$ cat config.mk
export PLATFORM = ihp-sg13g2
export DESIGN_NAME = memory_arbiter
export DESIGN_NICKNAME = d
export VERILOG_FILES = /design/src/rtl/memory_arbiter.sv
export SDC_FILE = /design/constraint.sdc
export NUM_CORES = 1
export LEC_CHECK = 0
export BUFFER_PORTS_ARGS = -buffer_cell sg13g2_buf_2
export CAP_MARGIN = 20
export CORE_AREA = 25 25 204 207
export DETAILED_ROUTE_END_ITERATION = 7
export DIE_AREA = 0 0 229 232
export PLACE_DENSITY = 0.6
export SKIP_CTS_REPAIR_TIMING = 1
export SYNTH_ARGS = -nofsm -noshare
export SYNTH_HDL_FRONTEND = slang
export SYNTH_SLANG_ARGS = --single-unit
$ cat constraint.sdc
create_clock -name clk -period 6.4 [get_ports clk]
set_clock_uncertainty 0.1 [all_clocks]
set_input_delay 0.32 -clock clk [delete_from_list [all_inputs] [get_ports clk]]
set_output_delay 0.32 -clock clk [all_outputs]
set_load 0.01 [all_outputs]
$ cat src/rtl/memory_arbiter.sv
// Two-port (instruction fetch / load-store) arbiter in front of a single shared memory.
// Every access takes IDLE/DONE -> ACCESS -> DONE; illegal accesses still complete, with a fault.
module memory_arbiter #(
   parameter int DATA_WIDTH    = 32,
   parameter int MEMORY_DEPTH  = 64,
   parameter int MAX_LS_STREAK = 2
) (
   input  logic                  clk,
   input  logic                  reset,
   input  logic                  if_req,
   input  logic [DATA_WIDTH-1:0] if_addr,
   output logic                  if_ready,
   output logic [DATA_WIDTH-1:0] if_rdata,
   output logic                  if_fault,
   input  logic                  ls_req,
   input  logic                  ls_we,
   input  logic [DATA_WIDTH-1:0] ls_addr,
   input  logic [DATA_WIDTH-1:0] ls_wdata,
   output logic                  ls_ready,
   output logic [DATA_WIDTH-1:0] ls_rdata,
   output logic                  ls_fault,
   output logic                  mem_enable,
   output logic [DATA_WIDTH-1:0] mem_addr,
   output logic [DATA_WIDTH-1:0] mem_wdata,
   input  logic [DATA_WIDTH-1:0] mem_rdata
);

   localparam logic [1:0] S_IDLE   = 2'd0;
   localparam logic [1:0] S_ACCESS = 2'd1;
   localparam logic [1:0] S_DONE   = 2'd2;

   localparam int SW = $clog2(MAX_LS_STREAK + 1);
   localparam logic [SW-1:0] STREAK_MAX = SW'(MAX_LS_STREAK);

   localparam logic [DATA_WIDTH-1:0] TEXT_BASE    = DATA_WIDTH'(32'h0040_0000);
   localparam logic [DATA_WIDTH-1:0] DATA_BASE    = DATA_WIDTH'(32'h1001_0000);
   localparam logic [DATA_WIDTH-1:0] REGION_BYTES = DATA_WIDTH'(4 * MEMORY_DEPTH);

   logic [1:0]            state_q, state_d;
   logic                  gnt_ls_q, gnt_ls_d;
   logic [DATA_WIDTH-1:0] addr_q, addr_d;
   logic [DATA_WIDTH-1:0] wdata_q, wdata_d;
   logic                  we_q, we_d;
   logic                  legal_q, legal_d;
   logic [SW-1:0]         streak_q, streak_d;
   logic [DATA_WIDTH-1:0] rdata_q, rdata_d;
   logic                  fault_q, fault_d;

   logic                  if_win, ls_win;
   logic [DATA_WIDTH-1:0] sel_addr;
   logic                  in_text, in_data, sel_legal;

   always_comb begin
      if_win = 1'b0;
      ls_win = 1'b0;
      if (if_req && (streak_q == STREAK_MAX || !ls_req)) if_win = 1'b1;
      else if (ls_req) ls_win = 1'b1;
      // If the arbitration winner is the port being answered this DONE cycle, its req
      // is still the old one: skip a cycle instead of handing the slot to the loser,
      // so the streak limit (not the ready timing) decides the interleave.
      if (state_q == S_DONE && ((ls_win && gnt_ls_q) || (if_win && !gnt_ls_q))) begin
         if_win = 1'b0;
         ls_win = 1'b0;
      end

      sel_addr  = ls_win ? ls_addr : if_addr;
      // Unsigned offset compare also rejects addresses below the base (wraps large).
      in_text   = (sel_addr - TEXT_BASE) < REGION_BYTES;
      in_data   = (sel_addr - DATA_BASE) < REGION_BYTES;
      sel_legal = (sel_addr[1:0] == 2'b00) &&
                  (if_win ? in_text : (ls_we ? in_data : (in_text || in_data)));

      state_d  = state_q;
      gnt_ls_d = gnt_ls_q;
      addr_d   = addr_q;
      wdata_d  = wdata_q;
      we_d     = we_q;
      legal_d  = legal_q;
      streak_d = streak_q;
      rdata_d  = rdata_q;
      fault_d  = fault_q;

      case (state_q)
         S_IDLE, S_DONE: begin
            if (if_win || ls_win) begin
               state_d  = S_ACCESS;
               gnt_ls_d = ls_win;
               addr_d   = sel_addr;
               we_d     = ls_win && ls_we;
               wdata_d  = ls_win ? ls_wdata : '0;
               legal_d  = sel_legal;
               if (if_win) streak_d = '0;
               else if (if_req && streak_q != STREAK_MAX) streak_d = streak_q + SW'(1);
            end else begin
               state_d = S_IDLE;
            end
         end
         S_ACCESS: begin
            state_d = S_DONE;
            rdata_d = legal_q ? mem_rdata : '0;
            fault_d = !legal_q;
         end
         default: state_d = S_IDLE;
      endcase
   end

   always_ff @(posedge clk or posedge reset) begin
      if (reset) begin
         state_q  <= S_IDLE;
         gnt_ls_q <= 1'b0;
         addr_q   <= '0;
         wdata_q  <= '0;
         we_q     <= 1'b0;
         legal_q  <= 1'b0;
         streak_q <= '0;
         rdata_q  <= '0;
         fault_q  <= 1'b0;
      end else begin
         state_q  <= state_d;
         gnt_ls_q <= gnt_ls_d;
         addr_q   <= addr_d;
         wdata_q  <= wdata_d;
         we_q     <= we_d;
         legal_q  <= legal_d;
         streak_q <= streak_d;
         rdata_q  <= rdata_d;
         fault_q  <= fault_d;
      end
   end

   assign if_ready   = (state_q == S_DONE) && !gnt_ls_q;
   assign ls_ready   = (state_q == S_DONE) && gnt_ls_q;
   assign if_rdata   = if_ready ? rdata_q : '0;
   assign ls_rdata   = ls_ready ? rdata_q : '0;
   assign if_fault   = if_ready && fault_q;
   assign ls_fault   = ls_ready && fault_q;
   assign mem_enable = (state_q == S_ACCESS) && we_q && legal_q;
   assign mem_addr   = (state_q == S_ACCESS) ? addr_q  : '0;
   assign mem_wdata  = (state_q == S_ACCESS) ? wdata_q : '0;

endmodule

* Word level (Yosys, flattened, before mapping) *
Index checks and enable logic that the tools add are counted.

storage, ports and cells
  register bits = 104
  input port bits = 133
  output and inout port bits = 133
  word-level logic and storage cells = 62

operators by class
  add/subtract/negate cells = 3
  order comparisons = 2
  equal/unequal tests = 4
  mux-type cells = 18
  reductions and logical operators = 26

operator list
  kind                                                 number
  2-to-1 mux 32 bit                                    7
  < comparator 32 x 9 -> 1 bit, second input constant  2
  subtractor 32 x 23 -> 32 bit, second input constant  1
  subtractor 32 x 29 -> 32 bit, second input constant  1
  logical AND 1 bit                                    13
  2-to-1 mux 1 bit                                     8
  equality test 2 bit, second input constant           2
  logical NOT 2 bit                                    2
  logical OR 1 bit                                     4
  2-to-1 mux 2 bit                                     2
  case mux 2 bit (2 select lines)                      1
  logical NOT 1 bit                                    3
  AND reduction 3 bit                                  1
  adder 2 x 1 -> 2 bit, second input constant          1
  equality test 2 x 1 -> 1 bit, second input constant  1
  inequality test 2 bit, second input constant         1
  AND reduction 2 bit                                  1
  nonzero test 2 bit                                   1
  OR reduction 2 bit                                   1

* Logic depth before layout (Yosys ltp) *
Gate-level depths: netlist of run 1.

  word-level depth = 15
  gate-level depth with buffers = 10
  mapped depth without buffers = 7

* Worst setup path before layout of run 1 *
OpenSTA, ideal clock, no wires.

  path kind = in2reg
  start point = in ls_req
  end point = reg addr_q[0]
  data arrival time = 1.122 ns
  data required time = 6.178 ns
  path slack = 5.057 ns
  stages on the path = 9
  buffers on the path = 3
  cell sequence = inv_1 o21ai_1 buf_4 xnor2_1 a21o_2 buf_8 inv_16 buf_8 mux2_1

on the way
  word-level cells in the longest chain between the ends = 10

RTL lines
  element                               RTL line  text
  from (decl)                           15        input logic ls_req,
  logical NOT 1 bit                     56        if (if_req && (streak_q == STREAK_MAX || !ls_req)) if_win = 1'b1;
  logical OR 1 bit                      56
  logical AND 1 bit                     56
  2-to-1 mux 1 bit                      56
  logical AND 1 bit                     61        if (state_q == S_DONE && ((ls_win && gnt_ls_q) || (if_win && !gnt_ls_q))) begin
  logical OR 1 bit                      61
  logical AND 1 bit                     61
  2-to-1 mux 1 bit                      61
  logical OR 1 bit                      85        if (if_win || ls_win) begin
  AND reduction 2 bit (no source line)  --
  to (signal assigned)                  121       addr_q <= addr_d;
  to (decl)                             41        logic [DATA_WIDTH-1:0] addr_q, addr_d;

Parallel ways exist; a longest one is shown, timed or not.
A chain may end at the register's enable or synchronous reset.

* Worst setup path in the final report of run 1 *
  start point = reg state_q[1]
  end point = out mem_addr[23]

on the way
  word-level cells in the longest chain between the ends = 2

RTL lines
  element                       RTL line  text
  from (decl)                   39        logic [1:0] state_q, state_d;
  from (signal assigned)        119       state_q <= state_d;
  equality test 2 x 1 -> 1 bit  138       assign mem_addr = (state_q == S_ACCESS) ? addr_q : '0;
  2-to-1 mux 32 bit             138
  to (decl)                     23        output logic [DATA_WIDTH-1:0] mem_addr,

Every way passes these cells.

==> impl_metrics.py, run 1 <==
metrics = {
    "outcome": {
        "status": "finished with violations",
        "violations": "fanout limit",
    },
    "synth": {
        "yosys_warnings": 1,
        "ys_types": 33,
        "syn_inst": 629,
        "synthMuxAreaShare_pct": 11.0,
        "netlist_area_mm2": 0.0104,
        "synth_area_per_cell_um2": 16.5,
        "synth_seq_cells": 104,
        "synth_nets": 762,
        "synth_compound_area_share_pct": 7.97,
        "synth_comb_area_leader": "simple AND/OR/NAND/NOR gates",
        "yosysSeqAreaShare_pct": 49.0,
        "yosys.area_share.simple_pct": 20.8,
        "synth-xor-area-share_pct": 0.140,
    },
    "power_and_ir_drop": {
        "powerDensity_mw_per_mm2": 191,
        "irDropWorstVdd_v": 0.00187,
        "power.leakage_nw": 1210,
        "total_power_w": 0.00257,
    },
    "setup_path": {
        "slowest_stage": "nor2_1",
        "critPathTopFamily": "buffers and inverters",
        "cpMostUsedCell": "buf_1",
        "crit_required_ns": 5.98,
        "critical_path.cell_chain": "buf_1 -> buf_1 -> nor2_1 -> buf_1 -> buf_1 -> buf_1 -> buf_1 -> and2_1 -> buf_2",
        "endpoint_kind": "primary output",
        "max_stage_delay_ns": 0.24,
        "path_class": "reg2out",
        "cp-start-kind": "register",
        "cp.arrival_ns": 2.08,
        "critPathMaxFanout": 8,
        "cp_num_buf_inv": 7,
    },
    "grt": {
        "use_metal4_pct": 0.0163,
        "grt_max_degree": 17,
        "grt_pass1_wl_mm": 41.5,
        "grt_util_all_layers_pct": 7.13,
        "grt-ovfl-total": 0,
        "grt_pass1_vias": 5588,
        "antenna_found_initial": 0,
        "grt_use_metal2_pct": 15.5,
        "grt_use_metal3_pct": 13.1,
        "grt.busiest_layer": "Metal2",
    },
    "timing": {
        "timing.hold.ws_ns": 0.0804,
        "drv_fanout": 1,
        "timing.fmax_mhz": 400,
        "worst_slew_pin_slew_ns": 0.347,
        "min_period_ns": 2.50,
        "slew_headroom_pct": 86.2,
        "maxSlewViolCount": 0,
        "setup-tns-final_ns": 0,
        "hold_viol": 0,
        "post-route-period-util_pct": 39.1,
        "rsz0062_at_grt": "no",
        "setup_viol": 0,
    },
    "die": {
        "die_w_um": 229,
        "ios": 266,
        "row_count": 47,
        "coreArea_mm2": 0.0317,
        "die-area_mm2": 0.0531,
        "start_util_pct": 32.8,
        "tap_cells": 0,
        "die_y_um": 232,
    },
    "routing": {
        "wirelength_mm": 29.2,
        "drtAntennaViolNets": 0,
        "wl_metal3_mm": 15.1,
        "wl_per_cell_um": 30.8,
        "metal4_length_um": 469,
        "vias_per_cell": 5.47,
        "num_vias": 5190,
        "first_pass_iters": 4,
        "drt-metal2-wl_mm": 13.7,
        "drt_first_iter_violations": 261,
        "drc": 0,
    },
    "cts": {
        "clk_path_buf_depth": 2,
        "clock-sinks": 104,
        "clk_pin_slew_ns": 0.03,
        "cts_htree_levels": 4,
        "cts_tree": "built",
        "cts_root_buffer": "buf_8",
        "cts_buffers": 17,
        "clock_latency_ns": 0.30,
    },
    "min_path": {
        "holdCritPathClass": "in2reg",
    },
    "finish": {
        "final_net_count": 1076,
        "drive_gt1_share_pct": 30.2,
        "post-route-util_pct": 42.4,
        "diodes": 0,
        "fin_cells": 949,
        "syn_to_final_growth_pct": 29.5,
    },
    "place": {
        "io_buffers": 265,
        "dpl.hpwl_mm": 25.0,
        "gp_congestion": 0.633,
        "placed_cells": 924,
    },
    "flow_run": {
        "drv_cap": 0,
    },
}
==> placed cells by master, fill, tap and decap left out, types with 2 or more instances in the layout <==
cell,n
a21o_1,2
a21oi_1,3
a22oi_1,2
and2_1,42
and4_1,2
buf_1,80
buf_16,16
buf_2,265
dfrbpq_1,104
inv_1,81
mux2_1,63
nand2_1,3
nand2b_1,5
nand3_1,66
nand4_1,3
nor2_1,71
nor2b_1,2
nor3_1,32
nor4_1,12
o21ai_1,80
or2_1,3
or3_1,2
==> cells by family after synthesis <==
group,after synthesis
simple gates,247
mux,63
compound gates,89
buf+inv,125
flops,104
xor+xnor,1
==> worst register-to-register path, stage by stage, from the launching register on <==
cell	delay, ns
dfrbpq_1	0.23
buf_1	0.16
buf_1	0.17
nor2_1	0.24
buf_1	0.20
buf_1	0.19
buf_1	0.17
buf_1	0.16
buf_1	0.18
nand3_1	0.11
o21ai_1	0.06
==> worst paths after layout <==
path / from / to / slack (ns) / depth (start not counted)
worst max-delay path: state_q[1]$_DFF_PP0_ / mem_addr[23] / 3.90 / 9
worst min-delay path: ls_wdata[26] / wdata_q[26]$_DFFE_PP0P_ / 0.08 / 3
worst max register to register: state_q[1]$_DFF_PP0_ / rdata_q[24]$_DFFE_PP0P_ / 4.29 / 10
worst min register to register: wdata_q[25]$_DFFE_PP0P_ / wdata_q[25]$_DFFE_PP0P_ / 0.20 / 2
max in group asynchronous: reset / rdata_q[1]$_DFFE_PP0P_ / 5.15 / 5
min in group asynchronous: reset / wdata_q[30]$_DFFE_PP0P_ / 0.27 / 2
==> stage by stage <==
step                cell area, µm²  worst slack [ns]
global placement             12700              4.20
floorplan                    10400              3.98
global route                 13500              3.66
detailed placement           12700              4.17
CTS                          13500              3.83
finish                       13500              3.90
==> routing by layer <==
metal	part of all wire, %	up-vias
Metal1	-	2815
Metal5	0	-
Metal3	52	60
Metal2	47	2315
Metal4	1.6	0
==> power by group <==
group / switching (W) / total [W] / internal [W]
clock network: 0.000192 / 0.000571 / 0.000378
logic: 0.000422 / 0.000766 / 0.000344
registers: 0.0000583 / 0.00124 / 0.00118
==> flip-flops by register name, indices dropped and copies added (netlist names) <==
name      cells
gnt_ls_q      1
addr_q       32
wdata_q      32
streak_q      2
we_q          1
legal_q       1
rdata_q      32
state_q       2
fault_q       1
==> synthesized netlist by cell type <==
library cell	instances	area [µm²]
a22oi_1	2	21.7
inv_2	1	7.26
nand4_1	3	32.7
or4_1	1	14.5
xnor2_1	1	14.5
inv_16	1	34.5
buf_2	9	81.6
nand2_2	1	10.9
mux2_1	63	1140
buf_4	3	43.5
buf_16	6	272
inv_1	73	397
nor3_1	32	290
nand3_1	66	599
nor2_1	71	515
or3_1	2	25.4
nor4_1	12	131
a21o_1	2	25.4
buf_1	27	196
a21o_2	1	14.5
buf_8	5	118
a21oi_1	3	27.2
nand2_1	3	21.8
and4_1	2	29.0
nor2b_1	2	18.1
and2_1	42	381
nand3b_1	1	12.7
or2_1	3	27.2
nor2b_2	1	12.7
nand2b_1	5	45.4
o21ai_1	80	726
dfrbpq_1	104	5090
a221oi_1	1	14.5
==> final cells by class <==
type,count,area (µm²)
clock buffers,17,749
clock inverters,8,43.5
fillers,2019,18300
inverters,75,439
multi-input cells,400,4150
flip-flops and latches,104,5090
repair buffers,345,2980
(Power assumes the default switching activity.)
==> run 2: changes to the inputs <==
- ABC_AREA: default -> 1
- CORE_AREA: 25 25 204 207 -> 25 25 201 204
- DIE_AREA: 0 0 229 232 -> 0 0 226 229
- PLACE_DENSITY: 0.6 -> 0.63
- clock period: 6.4 -> 2.11 ns (I/O delays scaled with it)
==> run 2 against run 1 <==
  * The flow finishes with violations (hold timing, fanout limit)
  * Die area fell by 2.6%
  * Sequential share of layout area fell by 3.4 points
  * Register-to-register slack got worse by 3.9 ns
  * Final cell count rose by 21%
  * Combinational power rose to 2.6 times the previous value
  * Cell area rose by 10%
  * Worst hold slack got worse by 0.099 ns
  * Via count rose by 12%
  * Largest cell class unchanged
==> impl_metrics.py, run 2 <==
metrics = {
    "synth": {
        "synth_nets": 863,
        "synth_top_area_share_pct": 50.8,
        "yosys.area_share.simple_pct": 28.6,
        "synth_compound_area_share_pct": 10.3,
        "yosys_warnings": 1,
        "ys_types": 23,
        "netlist_area_mm2": 0.0100,
        "yosysMostFrequentCell": "nor2_1",
        "synth_comb_area_leader": "simple AND/OR/NAND/NOR gates",
        "ys_top_cells_by_area": "dfrbpq_1 (51%), nor2_1 (11%), nand2_1 (9.8%), o21ai_1 (8.3%), inv_1 (5.3%)",
        "synthMuxAreaShare_pct": 0,
        "synth_top_area_cell": "dfrbpq_1",
        "yosysSeqAreaShare_pct": 50.8,
        "synth_seq_cells": 104,
        "synthFlopType": "dfrbpq_1",
        "synth_area_per_cell_um2": 13.7,
        "synth_commonest_cells": "nor2_1 (150), nand2_1 (136), dfrbpq_1 (104), inv_1 (97), o21ai_1 (92)",
        "synth-xor-area-share_pct": 0,
        "syn_inst": 730,
    },
    "setup_path": {
        "crit_required_ns": 1.90,
        "cpMostUsedCell": "buf_1",
        "cp-start-kind": "register",
        "cp.arrival_ns": 1.58,
        "endpoint_kind": "primary output",
        "reg2reg_from": "state_q[0]$_DFF_PP0_",
        "reg2regPathDepth": 12,
        "slowest_stage": "dfrbpq_1",
        "cp_num_buf_inv": 6,
        "max_stage_delay_ns": 0.20,
        "rr_endpoint": "addr_q[10]$_DFFE_PP0P_",
        "path_class": "reg2out",
        "critical_path.cell_chain": "inv_4 -> nor2_1 -> buf_1 -> inv_1 -> buf_1 -> buf_1 -> nor2_1 -> buf_2",
        "critPathMaxFanout": 8,
        "reg2reg_slack_ns": 0.39,
        "critPathTopFamily": "buffers and inverters",
    },
    "die": {
        "row_count": 46,
        "start_util_pct": 32.9,
        "die-area_mm2": 0.0518,
        "coreArea_mm2": 0.0305,
        "tap_cells": 0,
        "ios": 266,
        "die_y_um": 229,
        "die_w_um": 226,
    },
    "power_and_ir_drop": {
        "irDropWorstVdd_v": 0.0204,
        "powerDensity_mw_per_mm2": 498,
        "total_power_w": 0.00737,
        "power.leakage_nw": 1080,
    },
    "routing": {
        "first_pass_iters": 4,
        "num_vias": 5797,
        "metal4_length_um": 351,
        "drc": 0,
        "vias_per_cell": 5.07,
        "drt_first_iter_violations": 287,
        "wl_per_cell_um": 26.2,
        "drtAntennaViolNets": 0,
        "drt-metal2-wl_mm": 16.1,
        "wirelength_mm": 30.0,
        "wl_metal3_mm": 13.5,
    },
    "place": {
        "dp_slack_ns": 0.450,
        "gp_congestion": 0.593,
        "placed_area_mm2": 0.0126,
        "dpl.hpwl_mm": 24.2,
        "io_buffers": 265,
    },
    "finish": {
        "syn_to_final_growth_pct": 47.5,
        "reg_top3": "addr_q (32), rdata_q (32), wdata_q (32)",
        "drive_gt1_share_pct": 27.3,
        "final_common_cell": "buf_2",
        "final_area_mm2": 0.0148,
        "final_net_count": 1271,
        "final_cell_mix": "buf_2 (268), nor2_1 (150), nand2_1 (136)",
        "diodes": 0,
    },
    "timing": {
        "hold_viol": 5,
        "finalWorstSetupSlack_ns": 0.329,
        "min_period_ns": 1.78,
        "setup_viol": 0,
        "slew_headroom_pct": 82.4,
        "worst_slew_pin_slew_ns": 0.440,
        "timing.fmax_mhz": 561,
        "timing.hold.ws_ns": -0.0183,
        "maxSlewViolCount": 0,
        "post-route-period-util_pct": 84.4,
        "setup-tns-final_ns": 0,
        "drv_fanout": 1,
        "rsz0062_at_grt": "no",
    },
    "grt": {
        "antenna_found_initial": 0,
        "grt_pass1_wl_mm": 41.2,
        "grt_util_all_layers_pct": 7.20,
        "grt_pass1_vias": 5714,
        "grt-ovfl-total": 0,
        "grt_max_degree": 17,
    },
    "cts": {
        "cts_htree_levels": 4,
        "cts_buffers": 17,
        "cts_root_buffer": "buf_8",
        "clk_pin_slew_ns": 0.03,
        "clk_path_buf_depth": 2,
        "clock-sinks": 104,
        "cts_tree": "built",
        "clock_latency_ns": 0.30,
    },
    "outcome": {
        "violations": "hold timing, fanout limit",
        "status": "finished with violations",
    },
    "min_path": {
        "hold_path_depth": 4,
        "hold_start": "if_addr[2]",
        "hold_end": "addr_q[2]$_DFFE_PP0P_",
        "holdCritPathClass": "in2reg",
    },
    "flow_run": {
        "drv_cap": 0,
    },
}
[run 2: cell count changes after synthesis, sizes merged, moves of 32 or more]
| cell | before | now |
|---|---|---|
| nor3 | 32 | 0 |
| and2 | 42 | 0 |
| mux2 | 63 | 0 |
| nand3 | 66 | 24 |
| nand2 | 4 | 150 |
| nor2 | 71 | 154 |
[run 2: metal layers]
| layer | vias up | GRT usage, % | share of wire, % |
|---|---|---|---|
| Metal4 | 2 | 0 | 1.2 |
| Metal5 | - | 0 | 0.12 |
| Metal1 | 3134 | - | - |
| Metal2 | 2601 | 17.2 | 54 |
| Metal3 | 60 | 12.2 | 45 |
[run 2: area by class of cell]
cell class / instances / area, µm²
fill: 1857 / 15700
sequential: 104 / 5090
timing repair buffer: 435 / 4450
multi-input combinational: 479 / 3900
clock buffer: 17 / 749
inverter: 101 / 566
clock inverter: 8 / 43.5
[run 2: worst max-delay path by stage]
stage	cells after the start	endpoint	slack (ns)	startpoint
6_report	8	mem_wdata[22]	0.33	state_q[0]$_DFF_PP0_
2_1_floorplan	17	legal_q$_DFFE_PP0P_	0.78	state_q[0]$_DFF_PP0_
4_1_cts	8	mem_addr[8]	0.26	state_q[0]$_DFF_PP0_
3_5_place_dp	16	legal_q$_DFFE_PP0P_	0.45	state_q[0]$_DFF_PP0_
3_3_place_gp	16	legal_q$_DFFE_PP0P_	0.47	state_q[0]$_DFF_PP0_
5_1_grt	8	mem_addr[0]	0.14	state_q[0]$_DFF_PP0_
[run 2: cells by family (layout without fill, tap and decap cells)]
kind of cell	count (synthesis)	after routing
and+or+nand+nor	366	366
AOI/OAI and AO/OA	113	113
buffers and inverters	147	561
DFF	104	104
[run 2: stage by stage]
step                      utilization [%]  std cells
after global placement               41.2       1030
after global routing                 48.6       1144
final                                48.6       1144
after detailed placement             41.2       1030
after floorplan                         -        730
after CTS                            43.8       1055
[run 2: power by group]
group | internal, W | total, W | switching [W]
registers | 0.00355 | 0.00367 | 0.000120
logic | 0.000802 | 0.00199 | 0.00119
clock network | 0.00115 | 0.00172 | 0.000570
[run 2: worst min-delay path: stages]
cell and delay [ns]:
buf_2 0.06, nand2b_1 0.07, o21ai_1 0.05, o21ai_1 0.06
==> run 3: changes to the inputs <==
- PLACE_DENSITY: 0.63 -> 0.61
- clock period: 2.11 -> 1.66 ns (I/O delays scaled with it)
==> run 3 against run 2 <==
  * Core utilization increased by 0.85 points
  * Global-route usage rose by 0.050 points
  * Via count up 0.43%
  * Cell area increased by 1.7%
  * Non-clock buffer count rose by 19
  * Largest cell class unchanged
  * Clock power increased by 27%
  * Register-to-register slack got worse by 0.29 ns
  * Largest power group unchanged
  * First-iteration DRC count down 25%
  * Die area did not move
  * Sequential share of layout area is 0.59 points lower
  * The run still ends with hold timing, fanout limit unresolved
==> impl_metrics.py, run 3 (same netlist as run 2, synthesis figures left out) <==
metrics = {
    "outcome": {
        "status": "finished with violations",
        "violations": "hold timing, fanout limit",
    },
    "routing": {
        "drt-metal2-wl_mm": 16.2,
        "num_vias": 5822,
        "drc": 0,
        "top_layer_used": "Metal4",
        "drtAntennaViolNets": 0,
        "wl_metal3_mm": 13.6,
        "metal4_length_um": 418,
        "drt_first_iter_violations": 216,
        "wl_per_cell_um": 25.9,
        "vias_per_cell": 5.01,
        "wirelength_mm": 30.1,
        "first_pass_iters": 4,
    },
    "finish": {
        "syn_to_final_growth_pct": 50.1,
        "drive_gt1_share_pct": 28.5,
        "seq_area_mm2": 0.00509,
        "diodes": 0,
        "multiInputGateArea_mm2": 0.00391,
        "final_net_count": 1290,
        "fill_cells": 1795,
        "final_cell_mix": "buf_2 (279), nor2_1 (149), nand2_1 (136)",
        "final_common_cell": "buf_2",
        "reg_top3": "addr_q (32), rdata_q (32), wdata_q (32)",
    },
    "setup_path": {
        "path_class": "reg2reg",
        "reg2regPathDepth": 11,
        "rr_endpoint": "addr_q[12]$_DFFE_PP0P_",
        "reg2reg_from": "streak_q[0]$_DFFE_PP0P_",
        "critPathMaxFanout": 8,
        "reg2reg_slack_ns": 0.10,
        "cp-start-kind": "register",
        "crit_start": "streak_q[0]$_DFFE_PP0P_",
        "endpoint_kind": "register",
        "cp.arrival_ns": 1.63,
        "crit_required_ns": 1.73,
    },
    "flow_run": {
        "drv_cap": 0,
    },
    "die": {
        "ios": 266,
        "start_util_pct": 32.9,
        "die_w_um": 226,
        "die_y_um": 229,
        "coreArea_mm2": 0.0305,
        "tap_cells": 0,
        "die-area_mm2": 0.0518,
        "row_count": 46,
    },
    "cts": {
        "clock-sinks": 104,
        "clock_latency_ns": 0.29,
        "cts_buffers": 17,
        "clk_path_buf_depth": 2,
        "cts_root_buffer": "buf_8",
        "cts_htree_levels": 4,
        "cts_tree": "built",
        "clk_pin_slew_ns": 0.03,
    },
    "power_and_ir_drop": {
        "p_clk_share_pct": 23.0,
        "powerDensity_mw_per_mm2": 628,
        "internal_power_w": 0.00706,
        "total_power_w": 0.00947,
        "irDropWorstVdd_v": 0.00774,
        "p_comb_share_pct": 27.7,
        "power.leakage_nw": 1070,
        "p_sw_w": 0.00241,
        "p_sw_share_pct": 25.4,
        "p_seq_share_pct": 49.3,
    },
    "timing": {
        "setup_viol": 0,
        "worst_slew_pin_slew_ns": 0.241,
        "timing.hold.ws_ns": -0.0207,
        "post-route-period-util_pct": 93.8,
        "drv_fanout": 1,
        "timing.fmax_mhz": 643,
        "maxSlewViolCount": 0,
        "hold_viol": 10,
        "slew_headroom_pct": 90.4,
        "min_period_ns": 1.56,
        "rsz0062_at_grt": "no",
    },
    "grt": {
        "grt_max_degree": 17,
        "grt_pass1_wl_mm": 41.4,
        "grt_pass1_vias": 5740,
        "grt_util_all_layers_pct": 7.25,
        "antenna_found_initial": 0,
        "grt-ovfl-total": 0,
    },
    "place": {
        "io_buffers": 265,
        "dpl.hpwl_mm": 24.2,
        "gp_congestion": 0.600,
    },
    "min_path": {
        "hold_start": "if_addr[1]",
        "hold_end": "addr_q[1]$_DFFE_PP0P_",
        "hold_path_depth": 5,
        "holdCritPathClass": "in2reg",
    },
}
run 3: changes by cell type in the layout (fill, tap and decap cells not counted), sizes merged:
cell and delta:
dlygate4sd3 +5, buf +14
run 3: metrics by stage:
stage	TNS [ns]	setup slack, ns	instances	utilization [%]	area, µm²
2_1_floorplan	0	0.333	730	-	10000
3_3_place_gp	0	0.152	1041	41.6	12700
3_5_place_dp	0	0.128	1041	41.6	12700
4_1_cts	-0.548	-0.0672	1066	44.2	13500
5_1_grt	0	0.00545	1163	49.5	15100
6_report	0	0.104	1163	49.5	15100
run 3: worst max-delay path, cell delays in order (launching register included):
cell and delay (ns):
dfrbpq_1 0.18, inv_2 0.04, nand2_1 0.03, nand2_1 0.07, nand2_2 0.05, buf_2 0.13, buf_1 0.18, nand3_1 0.11
nand2_1 0.07, dlygate4sd3_1 0.38, nor2_1 0.04, a21oi_1 0.07
run 3: final cells by class:
type / count / area share [%]
clock inverters: 8 / 0.289
clock buffers: 17 / 4.97
repair buffers: 454 / 31.2
inverters: 101 / 3.79
flip-flops and latches: 104 / 33.8
multi-input cells: 479 / 25.9
run 3: layer usage:
layer / GRT usage (%) / up-vias
Metal2: 17.6 / 2592
Metal1: - / 3168
Metal4: 0.0342 / 0
Metal3: 12.0 / 62
Metal5: 0 / -
run 3: worst max-delay path by stage:
| stage | end | slack, ns | cells after the start |
|---|---|---|---|
| finish | addr_q[12]$_DFFE_PP0P_ | 0.10 | 11 |
| global route | legal_q$_DFFE_PP0P_ | 0.005 | 16 |
| CTS | if_fault | -0.07 | 8 |
| detailed placement | legal_q$_DFFE_PP0P_ | 0.13 | 14 |
| global placement | legal_q$_DFFE_PP0P_ | 0.15 | 16 |
| floorplan | legal_q$_DFFE_PP0P_ | 0.33 | 17 |
run 3: power by group through the flow:
stage	clock (W)	sequential [W]	combinational (W)
after floorplan	0	0.00466	0.00151
after global placement	0	0.00469	0.00246
after detailed placement	0	0.00471	0.00246
after CTS	0.00223	0.00467	0.00247
after global routing	0.00232	0.00472	0.00296
final	0.00218	0.00467	0.00262
